<file path="config.mk">
export PLATFORM = ihp-sg13g2
export DESIGN_NAME = prism_aux_engine
export DESIGN_NICKNAME = d
export VERILOG_FILES = /design/src/rtl/prism_aux_engine.sv
export SDC_FILE = /design/constraint.sdc
export NUM_CORES = 1
export LEC_CHECK = 0
export BUFFER_PORTS_ARGS = -buffer_cell sg13g2_buf_2
export CORE_MARGIN = 25
export CORE_UTILIZATION = 40
export DETAILED_ROUTE_END_ITERATION = 10
export HOLD_SLACK_MARGIN = 0.03
export SYNTH_ARGS = -nofsm -noshare
export SYNTH_HDL_FRONTEND = slang
export SYNTH_SLANG_ARGS = --single-unit
</file>
<file path="constraint.sdc">
create_clock -name clk -period 5.4 [get_ports clk]
set_clock_uncertainty 0.15 [all_clocks]
set_input_delay 0.54 -clock clk [delete_from_list [all_inputs] [get_ports clk]]
set_output_delay 0.54 -clock clk [all_outputs]
set_load 0.03 [all_outputs]
</file>
<file path="src/rtl/prism_aux_engine.sv">
`default_nettype none
// prism_aux_engine: PRISM counter channels, variable-length shift register and sticky IRQ block.
// Build macro PRISM_AUX_CAPTURE_EN adds per-channel count capture registers at 0x40+4*i.
module prism_aux_engine #(
  parameter int NUM_CNT = 2,
  parameter int CNT_W   = 24,
  parameter int SHIFT_W = 16
) (
  input  logic               clk,
  input  logic               rst,
  input  logic               exec,
  input  logic [NUM_CNT-1:0] cnt_load,
  input  logic [NUM_CNT-1:0] cnt_step,
`ifdef PRISM_AUX_CAPTURE_EN
  input  logic [NUM_CNT-1:0] cnt_capture,
  input  logic [6:0]         address,
`else
  input  logic [5:0]         address,
`endif
  input  logic               shift_en,
  input  logic               shift_in,
  input  logic [31:0]        data_in,
  input  logic [1:0]         data_write_n,
  output logic [31:0]        data_out,
  output logic [NUM_CNT-1:0] cnt_flag,
  output logic               shift_done,
  output logic               shift_out,
  output logic               irq
);

`ifdef PRISM_AUX_CAPTURE_EN
  // The capture window at 0x40 needs one offset bit beyond the base register map.
  localparam int ADDR_W = 7;
`else
  localparam int ADDR_W = 6;
`endif

  localparam logic [ADDR_W-1:0] A_CFG    = ADDR_W'(8'h00);
  localparam logic [ADDR_W-1:0] A_STATUS = ADDR_W'(8'h04);
  localparam logic [ADDR_W-1:0] A_IRQEN  = ADDR_W'(8'h08);
  localparam logic [ADDR_W-1:0] A_SDATA  = ADDR_W'(8'h0C);
  localparam logic [CNT_W-1:0]  CNT_ONE  = CNT_W'(1);
  localparam logic [4:0]        LEN_MAX  = 5'(SHIFT_W - 1);

  logic [NUM_CNT-1:0] mode;
  logic               shift_dir;
  logic [4:0]         len_raw;
  logic [4:0]         len_m1;

  logic [NUM_CNT-1:0] cnt_status;
  logic [NUM_CNT-1:0] cnt_irq_en;
  logic [NUM_CNT-1:0] cnt_evt;
  logic [NUM_CNT-1:0] cnt_clr;
  logic               shift_status;
  logic               shift_irq_en;
  logic               shift_clr;

  logic [CNT_W-1:0]   preload [NUM_CNT];
  logic [CNT_W-1:0]   compare [NUM_CNT];
  logic [CNT_W-1:0]   count   [NUM_CNT];

  logic [SHIFT_W-1:0] shift_data;
  logic [SHIFT_W-1:0] shift_next;
  logic [SHIFT_W-1:0] shift_left;
  logic [SHIFT_W-1:0] shift_right;
  logic               shift_top;
  logic [4:0]         bit_cnt;
  logic               shift_act;
  logic               shift_wrap;

  logic               wr_en;
  logic               wr_cfg;
  logic               wr_status;
  logic               wr_irqen;
  logic               wr_sdata;
  logic               unused_bits;

  assign wr_en     = (data_write_n == 2'b10);
  assign wr_cfg    = wr_en && (address == A_CFG);
  assign wr_status = wr_en && (address == A_STATUS);
  assign wr_irqen  = wr_en && (address == A_IRQEN);
  assign wr_sdata  = wr_en && (address == A_SDATA);

  assign cnt_clr   = wr_status ? data_in[NUM_CNT-1:0] : '0;
  assign shift_clr = wr_status && data_in[8];

  assign len_m1     = (len_raw > LEN_MAX) ? LEN_MAX : len_raw;
  assign shift_act  = exec && shift_en;
  assign shift_wrap = (bit_cnt == len_m1);

  assign unused_bits = ^data_in;

  // ---------------------------------------------------------------- counters
  always_comb begin
    cnt_flag = '0;
    cnt_evt  = '0;
    for (int i = 0; i < NUM_CNT; i++) begin
      cnt_flag[i] = mode[i] ? (count[i] == compare[i]) : (count[i] == '0);
      // Down mode fires only on the 1->0 step; saturated steps at 0 stay silent.
      cnt_evt[i]  = exec && cnt_step[i] && !cnt_load[i] &&
                    (mode[i] ? (count[i] == compare[i]) : (count[i] == CNT_ONE));
    end
  end

  always_ff @(posedge clk or posedge rst) begin
    if (rst) begin
      for (int i = 0; i < NUM_CNT; i++) begin
        preload[i] <= '0;
        compare[i] <= '0;
        count[i]   <= '0;
      end
    end else begin
      for (int i = 0; i < NUM_CNT; i++) begin
        if (wr_en && (address == ADDR_W'(32 + 8 * i))) preload[i] <= data_in[CNT_W-1:0];
        if (wr_en && (address == ADDR_W'(36 + 8 * i))) compare[i] <= data_in[CNT_W-1:0];
        if (exec) begin
          if (cnt_load[i] && cnt_step[i]) begin
            count[i] <= '0;
          end else if (cnt_load[i]) begin
            count[i] <= preload[i];
          end else if (cnt_step[i]) begin
            if (mode[i]) begin
              count[i] <= (count[i] == compare[i]) ? '0 : count[i] + CNT_ONE;
            end else if (count[i] != '0) begin
              count[i] <= count[i] - CNT_ONE;
            end
          end
        end
      end
    end
  end

`ifdef PRISM_AUX_CAPTURE_EN
  logic [CNT_W-1:0] capture [NUM_CNT];

  always_ff @(posedge clk or posedge rst) begin
    if (rst) begin
      for (int i = 0; i < NUM_CNT; i++) capture[i] <= '0;
    end else begin
      for (int i = 0; i < NUM_CNT; i++) begin
        if (exec && cnt_capture[i]) capture[i] <= count[i];
      end
    end
  end
`endif

  // ----------------------------------------------------------- shift register
  assign shift_left  = {shift_data[SHIFT_W-2:0], shift_in};
  assign shift_right = shift_data >> 1;

  always_comb begin
    shift_next = '0;
    shift_top  = 1'b0;
    for (int b = 0; b < SHIFT_W; b++) begin
      if (5'(b) == len_m1) shift_top = shift_data[b];
      if (5'(b) <= len_m1) begin
        if (shift_dir) shift_next[b] = (5'(b) == len_m1) ? shift_in : shift_right[b];
        else           shift_next[b] = shift_left[b];
      end
    end
  end

  assign shift_out = shift_dir ? shift_data[0] : shift_top;

  always_ff @(posedge clk or posedge rst) begin
    if (rst) begin
      shift_data <= '0;
      bit_cnt    <= '0;
      shift_done <= 1'b0;
    end else begin
      if (wr_sdata)       shift_data <= data_in[SHIFT_W-1:0];
      else if (shift_act) shift_data <= shift_next;

      if (wr_cfg)         bit_cnt <= '0;
      else if (shift_act) bit_cnt <= shift_wrap ? 5'd0 : bit_cnt + 5'd1;

      shift_done <= shift_act && shift_wrap;
    end
  end

  // ------------------------------------------------ config, status and IRQ
  always_ff @(posedge clk or posedge rst) begin
    if (rst) begin
      mode         <= '0;
      shift_dir    <= 1'b0;
      len_raw      <= '0;
      cnt_irq_en   <= '0;
      shift_irq_en <= 1'b0;
      cnt_status   <= '0;
      shift_status <= 1'b0;
      irq          <= 1'b0;
    end else begin
      if (wr_cfg) begin
        mode      <= data_in[NUM_CNT-1:0];
        shift_dir <= data_in[8];
        len_raw   <= data_in[20:16];
      end
      if (wr_irqen) begin
        cnt_irq_en   <= data_in[NUM_CNT-1:0];
        shift_irq_en <= data_in[8];
      end
      // A hardware set wins over a same-cycle W1C.
      cnt_status   <= (cnt_status & ~cnt_clr) | cnt_evt;
      shift_status <= (shift_status && !shift_clr) || (shift_act && shift_wrap);
      irq          <= (|(cnt_status & cnt_irq_en)) || (shift_status && shift_irq_en);
    end
  end

  // --------------------------------------------------------------- read mux
  always_comb begin
    data_out = 32'd0;
    if (address == A_CFG) begin
      data_out[NUM_CNT-1:0] = mode;
      data_out[8]           = shift_dir;
      data_out[20:16]       = len_raw;
    end
    if (address == A_STATUS) begin
      data_out[NUM_CNT-1:0] = cnt_status;
      data_out[8]           = shift_status;
    end
    if (address == A_IRQEN) begin
      data_out[NUM_CNT-1:0] = cnt_irq_en;
      data_out[8]           = shift_irq_en;
    end
    if (address == A_SDATA) data_out[SHIFT_W-1:0] = shift_data;
    for (int i = 0; i < NUM_CNT; i++) begin
      if (address == ADDR_W'(32 + 8 * i)) data_out[CNT_W-1:0] = preload[i];
      if (address == ADDR_W'(36 + 8 * i)) data_out[CNT_W-1:0] = count[i];
`ifdef PRISM_AUX_CAPTURE_EN
      if (address == ADDR_W'(64 + 4 * i)) data_out[CNT_W-1:0] = capture[i];
`endif
    end
  end

endmodule
`default_nettype wire

</file>
# Word-level counts from Yosys, hierarchy flattened
# Index checks and enable logic that the tools add are counted.
word_totals:
  reg_bits: 181
  input_bits: 49
  out_inout_bits: 37
  word_cells: 210
classes:
  addsub: 5
  order_cmp: 16
  eq_ne: 28
  muxes: 99
  bitwise_logic: 4
  n_reduce_logical: 41
op_table:
  columns: ["operator", "n"]
  rows:
  - ["two-way mux 24 bit", 16]
  - ["two-way mux 1 bit", 71]
  - ["adder 24 x 1 -> 24 bit, second input constant", 2]
  - ["equality test 24 x 1 -> 1 bit, second input constant", 2]
  - ["equality test 24 bit", 2]
  - ["zero test 24 bit", 2]
  - ["two-way mux 16 bit", 3]
  - ["nonzero test 24 bit", 2]
  - ["subtractor 24 x 1 -> 24 bit, second input constant", 2]
  - ["equality test 4 x 5 -> 1 bit, first input constant", 8]
  - ["<= comparator 4 x 5 -> 1 bit, first input constant", 8]
  - ["two-way mux 5 bit", 5]
  - ["equality test 6 bit, second input constant", 4]
  - ["logical AND 1 bit", 21]
  - ["equality test 3 x 5 -> 1 bit, first input constant", 4]
  - ["<= comparator 3 x 5 -> 1 bit, first input constant", 4]
  - ["equality test 6 x 4 -> 1 bit, second input constant", 2]
  - ["equality test 2 x 5 -> 1 bit, first input constant", 2]
  - ["<= comparator 2 x 5 -> 1 bit, first input constant", 2]
  - ["two-way mux 2 bit", 4]
  - ["nonzero test 4 bit", 2]
  - ["equality test 6 x 3 -> 1 bit, second input constant", 1]
  - ["zero test 6 bit", 1]
  - ["AND reduction 3 bit", 2]
  - ["15 further kinds", 21]

# Logic depth before layout (Yosys ltp)
# Gate-level depths: netlist of the first run.
logic_depth:
  word_depth: 20
  mapped_depth: 12
  mapped_depth_nobuf: 7

# Worst setup path before layout of the first run
# Ideal clock, no wire load.
synth_timing:
  path_type: "in2out"
  startpoint: "input port address[0]"
  endpoint: "output port data_out[11]"
  t_arrival_ns: 1.453
  required_time_ns: 4.710
  path_slack_ns: 3.257
  cell_stages: 6
  path_buffers: 2
  cell_sequence: "nor4_2 -> and2_1 -> buf_1 -> buf_1 -> a22oi_1 -> o21ai_1"
synth_between:
  elab_chain_cells: 6
  word_cells_on_any_way: 10
  classes_between: "eq/ne (5); mux (5)"
synth_lines:
  columns: ["item", "line_no", "source"]
  rows:
  - ["start: declaration", "18", "input logic [5:0] address,"]
  - ["equality test 6 x 4 -> 1 bit", "225", "if (address == A_SDATA) data_out[SHIFT_W-1:0] = shift_data;"]
  - ["two-way mux 16 bit", "225", null]
  - ["two-way mux 24 bit", "227", "if (address == ADDR_W'(32 + 8 * i)) data_out[CNT_W-1:0] = preload[i];"]
  - ["two-way mux 24 bit", "228", "if (address == ADDR_W'(36 + 8 * i)) data_out[CNT_W-1:0] = count[i];"]
  - ["two-way mux 24 bit", "227", null]
  - ["two-way mux 24 bit *", "228", null]
  - ["end: declaration", "24", "output logic [31:0] data_out,"]
# Every way passes the cells marked *; elsewhere a longest branch is shown, timed or not.

# Final worst setup path of the first run
layout_timing:
  startpoint: "register count[38] (netlist name)"
  endpoint: "output port cnt_flag[0]"
layout_between:
  elab_chain_cells: 2
  word_cells_on_any_way: 3
  classes_between: "eq/ne (1); mux (1); reduce/logical (1)"
layout_lines:
  columns: ["item", "line_no", "source"]
  rows:
  - ["start: declaration", "60", "logic [CNT_W-1:0] count [NUM_CNT];"]
  - ["start signal: indexed assignment", "120", "count[i] <= preload[i];"]
  - ["start signal: indexed assignment", "123", "count[i] <= (count[i] == compare[i]) ? '0 : count[i] + CNT_ONE;"]
  - ["start signal: indexed assignment", "125", "count[i] <= count[i] - CNT_ONE;"]
  - ["equality test 24 bit / zero test 24 bit (equally long branches)", "98", "cnt_flag[i] = mode[i] ? (count[i] == compare[i]) : (count[i] == '0);"]
  - ["two-way mux 1 bit *", "98", null]
  - ["end: declaration", "25", "output logic [NUM_CNT-1:0] cnt_flag,"]
# Marks and branches as above.

==> summary.md, run 1 <==
| Metric | Value |
|---|---|
| Status | complete, but fails checks |
| Failing checks | fanout limit |
| Chip height | 287 um |
| RePlAce Congestion | 0.551 |
| Post-CTS Hold Fix Bufs | 0 |
| Busiest grt layer | Metal2 |
| CP startpoint | count[38]$_DFFE_PP0P_ |
| Share of cells above drive strength 1 | 0.0844 |
| Post-Synthesis Cells | 1432 |
| 1st-pass router iterations | 5 |
| All-Layer GR Usage | 0.0934 |
| Core box area | 55300 um^2 |
| N_taps | 0 |
| Arrival @ worst endpoint | 2.21 ns |
| Initial antenna violation count | 0 |
| Total wire length | 59100 um |
| Initial drt markers | 826 |
| Dpl cells | 1493 |
| Worst R2R Path Depth | 7 |
| Longest Clk Path Bufs | 3 |
| Postcts setup bufs | 0 |
| DRC Markers | 0 |
| Required time worst endpoint | 4.71 ns |
| Area Growth Syn to Fin | 7.03% |
| Synth warn | 1 |
| DRT antenna net count | 0 |
| RR Startpoint | count[17]$_DFFE_PP0P_ |
| GRT Metal3 Usage | 0.158 |
| Die ar. | 82300 um^2 |
| Metal2 GRT Util | 0.219 |
| Filler cells | 3356 |
| CTS Sinks | 181 |
| Drt wl/cell | 38.1 um |
| Clk Latency, worst-skew pair | 0.39 ns |
| CTS H-tree lvls | 5 |
| Critical path class | flop to output port |
| Max Cap Viol | 0 |
| Clock Pin Slew Worst Setup and Hold Paths | 0.03 ns |
| Worst min path class | flop to flop |
| Unrepaired setup endpoints after global routing | no |
| Post-CTS sizing | 0 |
| Setup_tns | 0 ns |
| Vias | 11500 |
| Fin. max-slew vios | 0 |
| Worst hold stages | 2 |
| Leak pwr | 2090 nW |
| Reg2reg end | count[23]$_DFFE_PP0P_ |
| Clock Tree Root | buf_8 |
| Area of the multi-input gates | 11600 um^2 |
| Setup Viol. Count Final | 0 |
| Startpoint class of the critical path | flop |
| Worst-path maximum fanout | 8 |
| Pins over their fanout limit | 1 |
| CP endpoint kind | output port |
| Slew margin rel. | 0.793 |
| Die Width | 287 um |
| GR Util Metal4 | 0.00199 |
| Max IR drop VDD | 0.00368 V |
| CTS buffer count | 49 |
| Flop2flop setup slack | 2.94 ns |
| # diodes | 0 |
| Grt total ovfl | 0 |
| Dpl hpwl | 46900 um |
| Netlist cell types | 35 |
| Pwr dens | 169 nW/um^2 |
| Post-synthesis sequential area ratio | 0.395 |
| CP Capture Point | cnt_flag[0] |
| Measured slew at the worst slew-check pin | 0.518 ns |
| NumNets Final | 1593 |
| Final min period | 2.90 ns |
| Number of global-route vias before repair | 11400 |
| Via density | 7.37 |
| Avg Inst Size Synth | 15.7 um^2 |
| Hold_sp | compare[8]$_DFFE_PP0P_ |
| Ports | 86 |
| Final core occ | 0.434 |
| FF+latch count, synth | 181 |
| CTS tree | done |
| Syn Std Cell Area | 22400 um^2 |
| Largest net degree at the start of global routing | 17 |
| Initial cell density of the core | 0.405 |
| Finished Layout Cells | 1553 |
| Fin crit share | 0.537 |
| Fmax | 0.345 GHz |
| Placement Rows | 62 |
| Port Buffers | 69 |
| Endpoints failing hold | 0 |
| Register area | 8870 um^2 |
| Ys flop type | dfrbpq_1 |
| Global-route wire length before repair | 86700 um |
## worst max-delay path, stage by stage (launching register included)
cell and delay [ns]:
dfrbpq_1 0.28, buf_1 0.24, xnor2_1 0.14, nand4_1 0.16, nor4_2 0.35, nand3_1 0.41
nand2_1 0.11, buf_2 0.14
## report_power, final
| group | switching [W] | internal, W |
|---|---|---|
| clock network | 0.000451 | 0.000886 |
| registers | 0.000131 | 0.00200 |
| logic | 0.000353 | 0.000237 |
## state kept, by name, summed over array words and instances, names as in the netlist
register / cells
bit_cnt: 5
cnt_irq_en: 2
cnt_status: 2
compare: 48
count: 48
irq: 1
len_raw: 5
mode: 2
preload: 48
shift_data: 16
shift_dir: 1
shift_done: 1
shift_irq_en: 1
shift_status: 1
## through the flow
stage	total power [W]	setup slack [ns]	hold WS, ns	instance area, um^2
after global placement	0.00271	2.62	0.134	22400
after CTS	0.00404	2.49	0.142	24000
after floorplan	0.00259	1.43	0.120	22500
final	0.00406	2.50	0.143	24000
after global routing	0.00418	2.34	0.128	24000
after detailed placement	0.00272	2.59	0.135	22400
## logic make-up (layout without fill, tap and decap cells)
family	Yosys count	after routing	synth area share
and+or+nand+nor	500	500	0.202
AOI/OAI and AO/OA	329	329	0.151
buffers and inverters	198	312	0.0859
DFF	181	181	0.395
muxes	130	130	0.106
xor gates and xnor gates	93	93	0.0602
other	1	8	0.000324
## worst min-delay path by stage
stage / slack (ns) / to
final: 0.14 / compare[8]$_DFFE_PP0P_
after global routing: 0.13 / shift_data[8]$_DFFE_PP0P_
after CTS: 0.14 / compare[8]$_DFFE_PP0P_
after detailed placement: 0.13 / compare[8]$_DFFE_PP0P_
after global placement: 0.13 / compare[8]$_DFFE_PP0P_
after floorplan: 0.12 / compare[0]$_DFFE_PP0P_
## area by class of cell
| type | count | share of cell area |
|---|---|---|
| inverters | 36 | 0.00816 |
| tie cells | 8 | 0.00242 |
| flip-flops and latches | 181 | 0.369 |
| clock inverters | 11 | 0.00249 |
| clock buffers | 49 | 0.0626 |
| repair buffers | 216 | 0.0705 |
| multi-input cells | 1052 | 0.485 |
## metal layers
metal / wire (um) / vias up / part of all wire
Metal5: 35 / - / 0.00059
Metal4: 3130 / 6 / 0.053
Metal3: 28000 / 496 / 0.47
Metal2: 28000 / 5502 / 0.47
Metal1: - / 5446 / -
## cell usage after synthesis (23+ instances only)
library cell	instances	area, um^2
a21o_1	27	343
a21oi_1	68	617
a221oi_1	24	348
a22oi_1	85	922
and2_1	25	227
buf_1	81	588
buf_2	40	363
buf_4	23	334
dfrbpq_1	181	8870
inv_1	36	196
mux2_1	129	2340
nand2_1	128	929
nand3_1	68	617
nand4_1	35	381
nor2_1	90	653
nor3_1	33	299
nor4_1	30	327
o21ai_1	122	1110
xnor2_1	54	784
xor2_1	39	566
## layout by cell type (no fill, tap or decap), types with 30 or more instances in the layout
master and instances:
xor2_1 39, buf_8 33, inv_1 47, dfrbpq_1 181, nand3_1 68, a21oi_1 68, buf_1 147, o21ai_1 122
nor3_1 33, nor2_1 90, nand2_1 128, nand4_1 35, a22oi_1 85, mux2_1 129, buf_2 69, xnor2_1 54
nor4_1 30
Power figures use the tool's default switching activity.
==> run 2, diff against run 1 <==
- ABC_AREA: not set -> 1
- clock period: 5.4 -> 2.6 ns (I/O delays scaled with it)
==> run 2 against run 1 <==
  * The flow still finishes with violations (fanout limit)
  * Non-clock buffer count up 41
  * Critical endpoint unchanged
  * Power up 110%
  * Global-route usage down 0.15 points
  * Critical path depth up 11
  * Wire length down 6.5%
  * Largest power group unchanged
  * Clock power up 110%
==> summary.md, run 2 <==
| Metric | Value |
|---|---|
| WP depth | 18 (was 7) |
| Final core occ | 0.461 (was 0.434) |
| CP cell instances | nor2_2 -> nand2_2 -> nor2_2 -> nand2_2 -> nor2_2 -> nand2_2 -> nor2_2 -> nand2_2 -> nor2_2 -> nand2b_2 -> nor2_2 -> inv_2 -> nor2_2 -> nand2_2 -> nor2_2 -> nand2b_2 -> nand2_2 -> buf_8 (was buf_1 -> xnor2_1 -> nand4_1 -> nor4_2 -> nand3_1 -> nand2_1 -> buf_2) |
| Most frequent CP cell | nor2_2 |
| Netlist cell types | 30 (was 35) |
| CP Capture Point | cnt_flag[0] (unchanged) |
| Total wire length | 55300 um (was 59100 um) |
| Measured slew at the worst slew-check pin | 0.525 ns (was 0.518 ns) |
| Hold WS | 0.0570 ns (was 0.143 ns) |
| Logic gate share of total power | 0.138 (was 0.145) |
| Ports | 86 (unchanged) |
| Startpoint class of the critical path | flop (unchanged) |
| Vias | 11800 (was 11500) |
| Required time worst endpoint | 2.19 ns (was 4.71 ns) |
| Syn Std Cell Area | 21100 um^2 (was 22400 um^2) |
| Reg2reg end | count[45]$_DFFE_PP0P_ (was count[23]$_DFFE_PP0P_) |
| Dpl hpwl | 44200 um (was 46900 um) |
| Top post-synthesis cells by count | nand2_1, o21ai_1, dfrbpq_1 (was dfrbpq_1, mux2_1, nand2_1) |
| Worst min path class | input port to flop (was flop to flop) |
| Biggest regs | compare: 48 flops, count: 48 flops, preload: 48 flops (unchanged) |
| CP startpoint | count[24]$_DFFE_PP0P_ (was count[38]$_DFFE_PP0P_) |
| Worst slack, placed | 0.128 ns (was 2.59 ns) |
| # diodes | 0 (unchanged) |
| Max Cap Viol | 0 (unchanged) |
| Die ar. | 78100 um^2 (was 82300 um^2) |
| Clk Latency, worst-skew pair | 0.38 ns (was 0.39 ns) |
| Setup Viol. Count Final | 0 (unchanged) |
| Avg Inst Size Synth | 13.3 um^2 (was 15.7 um^2) |
| Number of global-route vias before repair | 11300 (was 11400) |
| Initial cell density of the core | 0.405 (about the same) |
| RePlAce Congestion | 0.514 (was 0.551) |
| Clock Tree Root | buf_8 (unchanged) |
| Metal2 GRT Util | 0.225 (was 0.219) |
| 1st-pass router iterations | 5 (unchanged) |
| WP buf/inv | 2 (unchanged) |
| Unrepaired setup endpoints after global routing | yes (was no) |
| Setup ws final | 0.183 ns (was 2.50 ns) |
| Leading area contributor after synthesis | dfrbpq_1 (unchanged) |
| Metal3 wire length | 24900 um (was 28000 um) |
| Drt wl/cell | 31.0 um (was 38.1 um) |
| Most common cell after layout, fill and taps aside | nand2_1 (was dfrbpq_1) |
| Metal4 routed WL | 2540 um (was 3130 um) |
| Share of cells above drive strength 1 | 0.104 (was 0.0844) |
| Synth warn | 1 (unchanged) |
| Post-Synthesis Cells | 1584 (was 1432) |
| Critical Path Max Stage Delay | 0.21 ns (was 0.41 ns) |
| Chip height | 279 um (was 287 um) |
| DRC Markers | 0 (unchanged) |
| Metal2 WL | 27600 um (was 28000 um) |
| Initial drt markers | 815 (was 826) |
| All-Layer GR Usage | 0.0919 (was 0.0934) |
| Fin. max-slew vios | 0 (unchanged) |
| Initial antenna violation count | 0 (unchanged) |
| N_taps | 0 (unchanged) |
| Crit-path slowest cell | dfrbpq_1 (was nand3_1) |
| Post-synthesis sequential area ratio | 0.421 (was 0.395) |
| Clock Power Share | 0.333 (was 0.329) |
| Top cells by area, synth | dfrbpq_1, nand2_1, o21ai_1 (was dfrbpq_1, mux2_1, o21ai_1) |
| Core box area | 51900 um^2 (was 55300 um^2) |
| Grt total ovfl | 0 (unchanged) |
| Switching power total | 0.00191 W (was 0.000934 W) |
| Busiest grt layer | Metal2 (unchanged) |
| Slew margin rel. | 0.790 (was 0.793) |
| CP endpoint kind | output port (unchanged) |
| Final Total Pwr | 0.00837 W (was 0.00406 W) |
| Fmax | 0.414 GHz |
| Most common cell in the netlist | nand2_1 (was dfrbpq_1) |
| Internal | 0.00646 W (was 0.00313 W) |
| Status | complete, but fails checks (unchanged) |
| Via density | 6.60 (was 7.37) |
| Failing checks | fanout limit (unchanged) |
| Placement Rows | 60 (was 62) |
| Post-synth top area share | 0.421 (was 0.395) |
| GR Util Metal4 | 0 (was 0.00199) |
| Most frequent cells in the layout | nand2_1, o21ai_1, dfrbpq_1 (was dfrbpq_1, buf_1, mux2_1) |
| Max IR drop VDD | 0.0145 V (was 0.00368 V) |
| CTS tree | done (unchanged) |
| Part of the power in registers | 0.530 (was 0.525) |
| Area Growth Syn to Fin | 13.6% (was 7.03%) |
| Largest net degree at the start of global routing | 17 (unchanged) |
| Sw frac | 0.228 (was 0.230) |
| Worst-path maximum fanout | 4 (was 8) |
| CTS H-tree lvls | 5 (unchanged) |
| DRT antenna net count | 0 (unchanged) |
| Finished Layout Cells | 1783 (was 1553) |
| Leak pwr | 1860 nW (was 2090 nW) |
| Critical path class | flop to output port (unchanged) |
| Longest Clk Path Bufs | 3 (unchanged) |
| Final min period | 2.42 ns |
| RR Startpoint | count[24]$_DFFE_PP0P_ (was count[17]$_DFFE_PP0P_) |
| Pwr dens | 350 nW/um^2 (was 169 nW/um^2) |
| Endpoints failing hold | 0 (unchanged) |
| CTS buffer count | 49 (unchanged) |
| Dpl cells | 1689 (was 1493) |
| FF+latch count, synth | 181 (unchanged) |
| Ys flop type | dfrbpq_1 (unchanged) |
| Die Width | 279 um (was 287 um) |
| NumNets Final | 1823 (was 1593) |
| CTS Sinks | 181 (unchanged) |
| Global-route wire length before repair | 82200 um (was 86700 um) |
| CP top delay family | simple AND/OR/NAND/NOR gates (unchanged) |
| Fin crit share | 0.930 |
| Arrival @ worst endpoint | 2.01 ns (was 2.21 ns) |
| Worst R2R Path Depth | 15 (was 7) |
| GRT Metal3 Usage | 0.150 (was 0.158) |
| Flop2flop setup slack | 0.24 ns (was 2.94 ns) |
| Clock Pin Slew Worst Setup and Hold Paths | 0.03 ns (about the same) |
| Port Buffers | 69 (unchanged) |
| Pins over their fanout limit | 1 (unchanged) |
## run 2: changes by cell type in the layout (fill, tap and decap cells not counted), moves of 18 or more
| cell | delta |
|---|---|
| nor4_1 | -21 |
| a21o_1 | -18 |
| nand2_1 | +208 |
| a221oi_1 | -22 |
| o21ai_1 | +93 |
| and2_1 | -24 |
| nand2b_1 | +18 |
| xor2_1 | -23 |
| nand2_2 | +18 |
| dlygate4sd3_1 | +25 |
| inv_1 | +110 |
| mux2_1 | -129 |
| nand3_1 | +36 |
## run 2: routing by layer
layer | up-vias | share of wire
Metal1 | 5770 | -
Metal2 | 5545 | 0.50
Metal3 | 426 | 0.45
Metal4 | 20 | 0.046
Metal5 | - | 0.0027
## run 2: through the flow
stage,TNS [ns],instance area [um^2]
final,0,23900
after global routing,-0.0229,23900
after CTS,0,23800
after detailed placement,0,21800
after global placement,0,21800
after floorplan,0,21100
## run 2: cell families after synthesis
group                     after synthesis  synth area share
and+or+nand+nor                       662             0.260
AOI/OAI and AO/OA                     380             0.172
buffers and inverters                 279            0.0908
DFF                                   181             0.421
xor gates and xnor gates               81            0.0558
other                                   1          0.000345
## run 2: worst register-to-register path, stage by stage, from the launching register on
cell and delay, ns:
dfrbpq_1 0.23, nand2_1 0.15, nor3_2 0.15, nand4_1 0.20, nor3_1 0.17, nand4_1 0.22
nor3_2 0.15, nand4_1 0.27, nor2_1 0.15, nand3_1 0.13, nand2_1 0.06, nand2_1 0.05
nand2_1 0.04, nand2_1 0.06, nand2_1 0.04, nand2_1 0.04
## run 2: layout make-up
cell class | count | area, um^2
Fill cell | 3188 | 28000
Tie cell | 8 | 58.1
Inverter | 154 | 856
Timing Repair Buffer | 257 | 2280
Multi-Input combinational cell | 1123 | 10300
Clock inverter | 11 | 59.9
Clock buffer | 49 | 1500
Sequential cell | 181 | 8870
## run 2: power groups by stage
stage / logic (W) / registers (W) / clock network, W
5_1_grt: 0.00127 / 0.00446 / 0.00290
3_5_place_dp: 0.00109 / 0.00446 / 0
3_3_place_gp: 0.00107 / 0.00445 / 0
4_1_cts: 0.00112 / 0.00443 / 0.00278
6_report: 0.00115 / 0.00443 / 0.00278
2_1_floorplan: 0.000918 / 0.00430 / 0
## run 2: what timing repair did
action	in CTS	in global routing
setup buffers	0	9
pin swaps	0	4
resized for setup	1	11
hold buffers	24	1
endpoints found under the setup margin	1	26
endpoints found under the hold margin	44	1
## run 2: worst min-delay path by stage
stage / start / to / slack (ns) / cells after the start
after global placement: compare[27]$_DFFE_PP0P_ / compare[27]$_DFFE_PP0P_ / 0.14 / 2
after floorplan: compare[0]$_DFFE_PP0P_ / compare[0]$_DFFE_PP0P_ / 0.13 / 2
after global routing: shift_en / shift_done$_DFF_PP0_ / 0.03 / 3
final: shift_en / shift_done$_DFF_PP0_ / 0.06 / 3
after detailed placement: compare[1]$_DFFE_PP0P_ / compare[1]$_DFFE_PP0P_ / 0.14 / 2
after CTS: rst / preload[26]$_DFFE_PP0P_ / 0.04 / 2
==> run 3, diff against run 2 <==
- ABC_AREA: 1 -> not set
- CORE_ASPECT_RATIO: not set -> 1.2
==> run 3 against run 2 <==
  * Global-route usage grew 0.31 points
  * Flip-flop and latch count is the same
  * The run still ends with fanout limit unresolved
  * Non-clock buffer count grew 1
  * Largest cell class unchanged
  * Register-to-register slack gained 0.19 ns
  * Critical path depth shrank 10
==> summary.md, run 3 (same netlist as run 1, synthesis figures left out) <==
| Metric | Value |
|---|---|
| Status | complete, but fails checks (unchanged) |
| Failing checks | fanout limit (unchanged) |
| Most frequent cells in the layout | dfrbpq_1, buf_1, mux2_1 (was nand2_1, o21ai_1, dfrbpq_1) |
| Metal4 routed WL | 5530 um (was 2540 um) |
| Postcts setup bufs | 0 (unchanged) |
| Die Width | 266 um (was 279 um) |
| Largest net degree at the start of global routing | 17 (unchanged) |
| RePlAce Congestion | 0.518 (was 0.514) |
| Required time worst endpoint | 2.19 ns (about the same) |
| N_taps | 0 (unchanged) |
| All-Layer GR Usage | 0.0950 (was 0.0919) |
| Fin. max-slew vios | 0 (unchanged) |
| Final Cell Area | 24600 um^2 (was 23900 um^2) |
| Worst min path class | input port to flop (unchanged) |
| Most frequent CP cell | nand2_1 (was nor2_2) |
| Drt wl/cell | 37.5 um (was 31.0 um) |
| Leak pwr | 2060 nW (was 1860 nW) |
| Core box area | 55400 um^2 (was 51900 um^2) |
| Metal2 GRT Util | 0.247 (was 0.225) |
| Initial antenna violation count | 0 (unchanged) |
| Metal3 wire length | 24400 um (was 24900 um) |
| Critical Path Max Stage Delay | 0.30 ns (was 0.21 ns) |
| GR Util Metal4 | 0.00795 (was 0) |
| Global-route wire length before repair | 87800 um (was 82200 um) |
| Grt total ovfl | 0 (unchanged) |
| Slew margin rel. | 0.811 (was 0.790) |
| Measured slew at the worst slew-check pin | 0.473 ns (was 0.525 ns) |
| Max IR drop VDD | 0.0109 V (was 0.0145 V) |
| Pwr dens | 344 nW/um^2 (was 350 nW/um^2) |
| Die ar. | 82400 um^2 (was 78100 um^2) |
| Area Growth Syn to Fin | 9.68% (was 13.6%) |
| Pins over their fanout limit | 1 (unchanged) |
| Setup ws final | 0.246 ns (was 0.183 ns) |
| Metal2 WL | 29900 um (was 27600 um) |
| Placement Rows | 68 (was 60) |
| Total wire length | 59900 um (was 55300 um) |
| Crit-path slowest cell | dfrbpq_1 (unchanged) |
| CP endpoint kind | output port (unchanged) |
| Worst slack, placed | 0.506 ns (was 0.128 ns) |
| Startpoint class of the critical path | flop (unchanged) |
| CTS H-tree lvls | 5 (unchanged) |
| Fmax | 0.425 GHz (was 0.414 GHz) |
| Clk Latency, worst-skew pair | 0.38 ns (about the same) |
| 1st-pass router iterations | 5 (unchanged) |
| Worst-path maximum fanout | 8 (was 4) |
| Fin crit share | 0.905 (was 0.930) |
| Clock Tree Root | buf_8 (unchanged) |
| CP cell instances | xor2_1 -> nor4_1 -> nand4_1 -> buf_1 -> nor2_1 -> nand2_1 -> nand2_1 -> buf_2 (was nor2_2 -> nand2_2 -> nor2_2 -> nand2_2 -> nor2_2 -> nand2_2 -> nor2_2 -> nand2_2 -> nor2_2 -> nand2b_2 -> nor2_2 -> inv_2 -> nor2_2 -> nand2_2 -> nor2_2 -> nand2b_2 -> nand2_2 -> buf_8) |
| Vias | 12000 (was 11800) |
| Most common cell after layout, fill and taps aside | dfrbpq_1 (was nand2_1) |
| Via density | 7.50 (was 6.60) |
| Hold WS | 0.0856 ns (was 0.0570 ns) |
| Final min period | 2.35 ns (was 2.42 ns) |
| DRC Markers | 0 (unchanged) |
| Setup Viol. Count Final | 0 (unchanged) |
| Initial drt markers | 1006 (was 815) |
| CTS buffer count | 49 (unchanged) |
| CP top delay family | simple AND/OR/NAND/NOR gates (unchanged) |
| Endpoints failing hold | 0 (unchanged) |
| Number of global-route vias before repair | 11400 (was 11300) |
| Busiest grt layer | Metal2 (unchanged) |
| Chip height | 309 um (was 279 um) |
| DRT antenna net count | 0 (unchanged) |
| Ports | 86 (unchanged) |
| Dpl hpwl | 48200 um (was 44200 um) |
| Port Buffers | 69 (unchanged) |
| Critical path class | flop to output port (unchanged) |
| # diodes | 0 (unchanged) |
| Clock Pin Slew Worst Setup and Hold Paths | 0.03 ns (about the same) |
| WP buf/inv | 2 (unchanged) |
| Share of cells above drive strength 1 | 0.0897 (was 0.104) |
| Arrival @ worst endpoint | 1.94 ns (was 2.01 ns) |
| Area after DPL | 22600 um^2 (was 21800 um^2) |
| Biggest regs | compare: 48 flops, count: 48 flops, preload: 48 flops (unchanged) |
| Unrepaired setup endpoints after global routing | no (was yes) |
| CTS tree | done (unchanged) |
| GRT Metal3 Usage | 0.137 (was 0.150) |
| Max Cap Viol | 0 (unchanged) |
| Final core occ | 0.444 (was 0.461) |
| CTS Sinks | 181 (unchanged) |
| NumNets Final | 1635 (was 1823) |
| Initial cell density of the core | 0.405 (about the same) |
| Longest Clk Path Bufs | 3 (unchanged) |
| Setup_tns | 0 ns (unchanged) |
| Filler cells | 3346 (was 3188) |
==> run 3: final cells by class <==
class | instances | area (um^2) | share of cell area
Sequential cell | 181 | 8870 | 0.360
Timing Repair Buffer | 258 | 2290 | 0.0929
Inverter | 36 | 198 | 0.00804
Multi-Input combinational cell | 1052 | 11600 | 0.473
Tie cell | 8 | 58.1 | 0.00236
Clock inverter | 11 | 59.9 | 0.00243
Clock buffer | 49 | 1500 | 0.0611
==> run 3: stage by stage <==
step,instances,total power (W)
global route,1595,0.00873
global placement,1506,0.00563
finish,1595,0.00846
floorplan,1439,0.00536
detailed placement,1506,0.00566
CTS,1595,0.00844
==> run 3: path summary, 6_finish.rpt <==
check / startpoint / endpoint / slack, ns / cells past startpoint
min in group asynchronous: rst / shift_done$_DFF_PP0_ / 0.40 / 3
hold / removal: cnt_step[1] / count[20]$_DFFE_PP0P_ / 0.09 / 4
hold reg to reg: compare[24]$_DFFE_PP0P_ / compare[24]$_DFFE_PP0P_ / 0.15 / 2
setup reg to reg: count[20]$_DFFE_PP0P_ / count[8]$_DFFE_PP0P_ / 0.43 / 8
max in group asynchronous: rst / count[18]$_DFFE_PP0P_ / 1.15 / 6
setup / recovery: count[22]$_DFFE_PP0P_ / cnt_flag[1] / 0.25 / 8
==> run 3: worst reg2reg max path, stage by stage (launching register included) <==
cell and delay, ns:
dfrbpq_1 0.28, nor4_1 0.38, nand4_1 0.26, or2_1 0.24, nand3_1 0.09, and2_1 0.22
buf_1 0.22, a21o_1 0.12, a21o_1 0.10
==> run 3: metal layers <==
metal   up-vias  share of wire
Metal1     5535              -
Metal4        4          0.092
Metal3      660           0.41
Metal5        -       0.000083
Metal2     5760           0.50
==> run 3: report_power, final <==
part | internal [W] | switching, W
clock | 0.00184 | 0.000930
combinational | 0.000519 | 0.000726
sequential | 0.00416 | 0.000280
total | 0.00652 | 0.00194
==> run 3: timing repair <==
item | in CTS | in global routing
hold buffers | 29 | 0
endpoints found under the hold margin | 111 | 0
resized for setup | 0 | 0
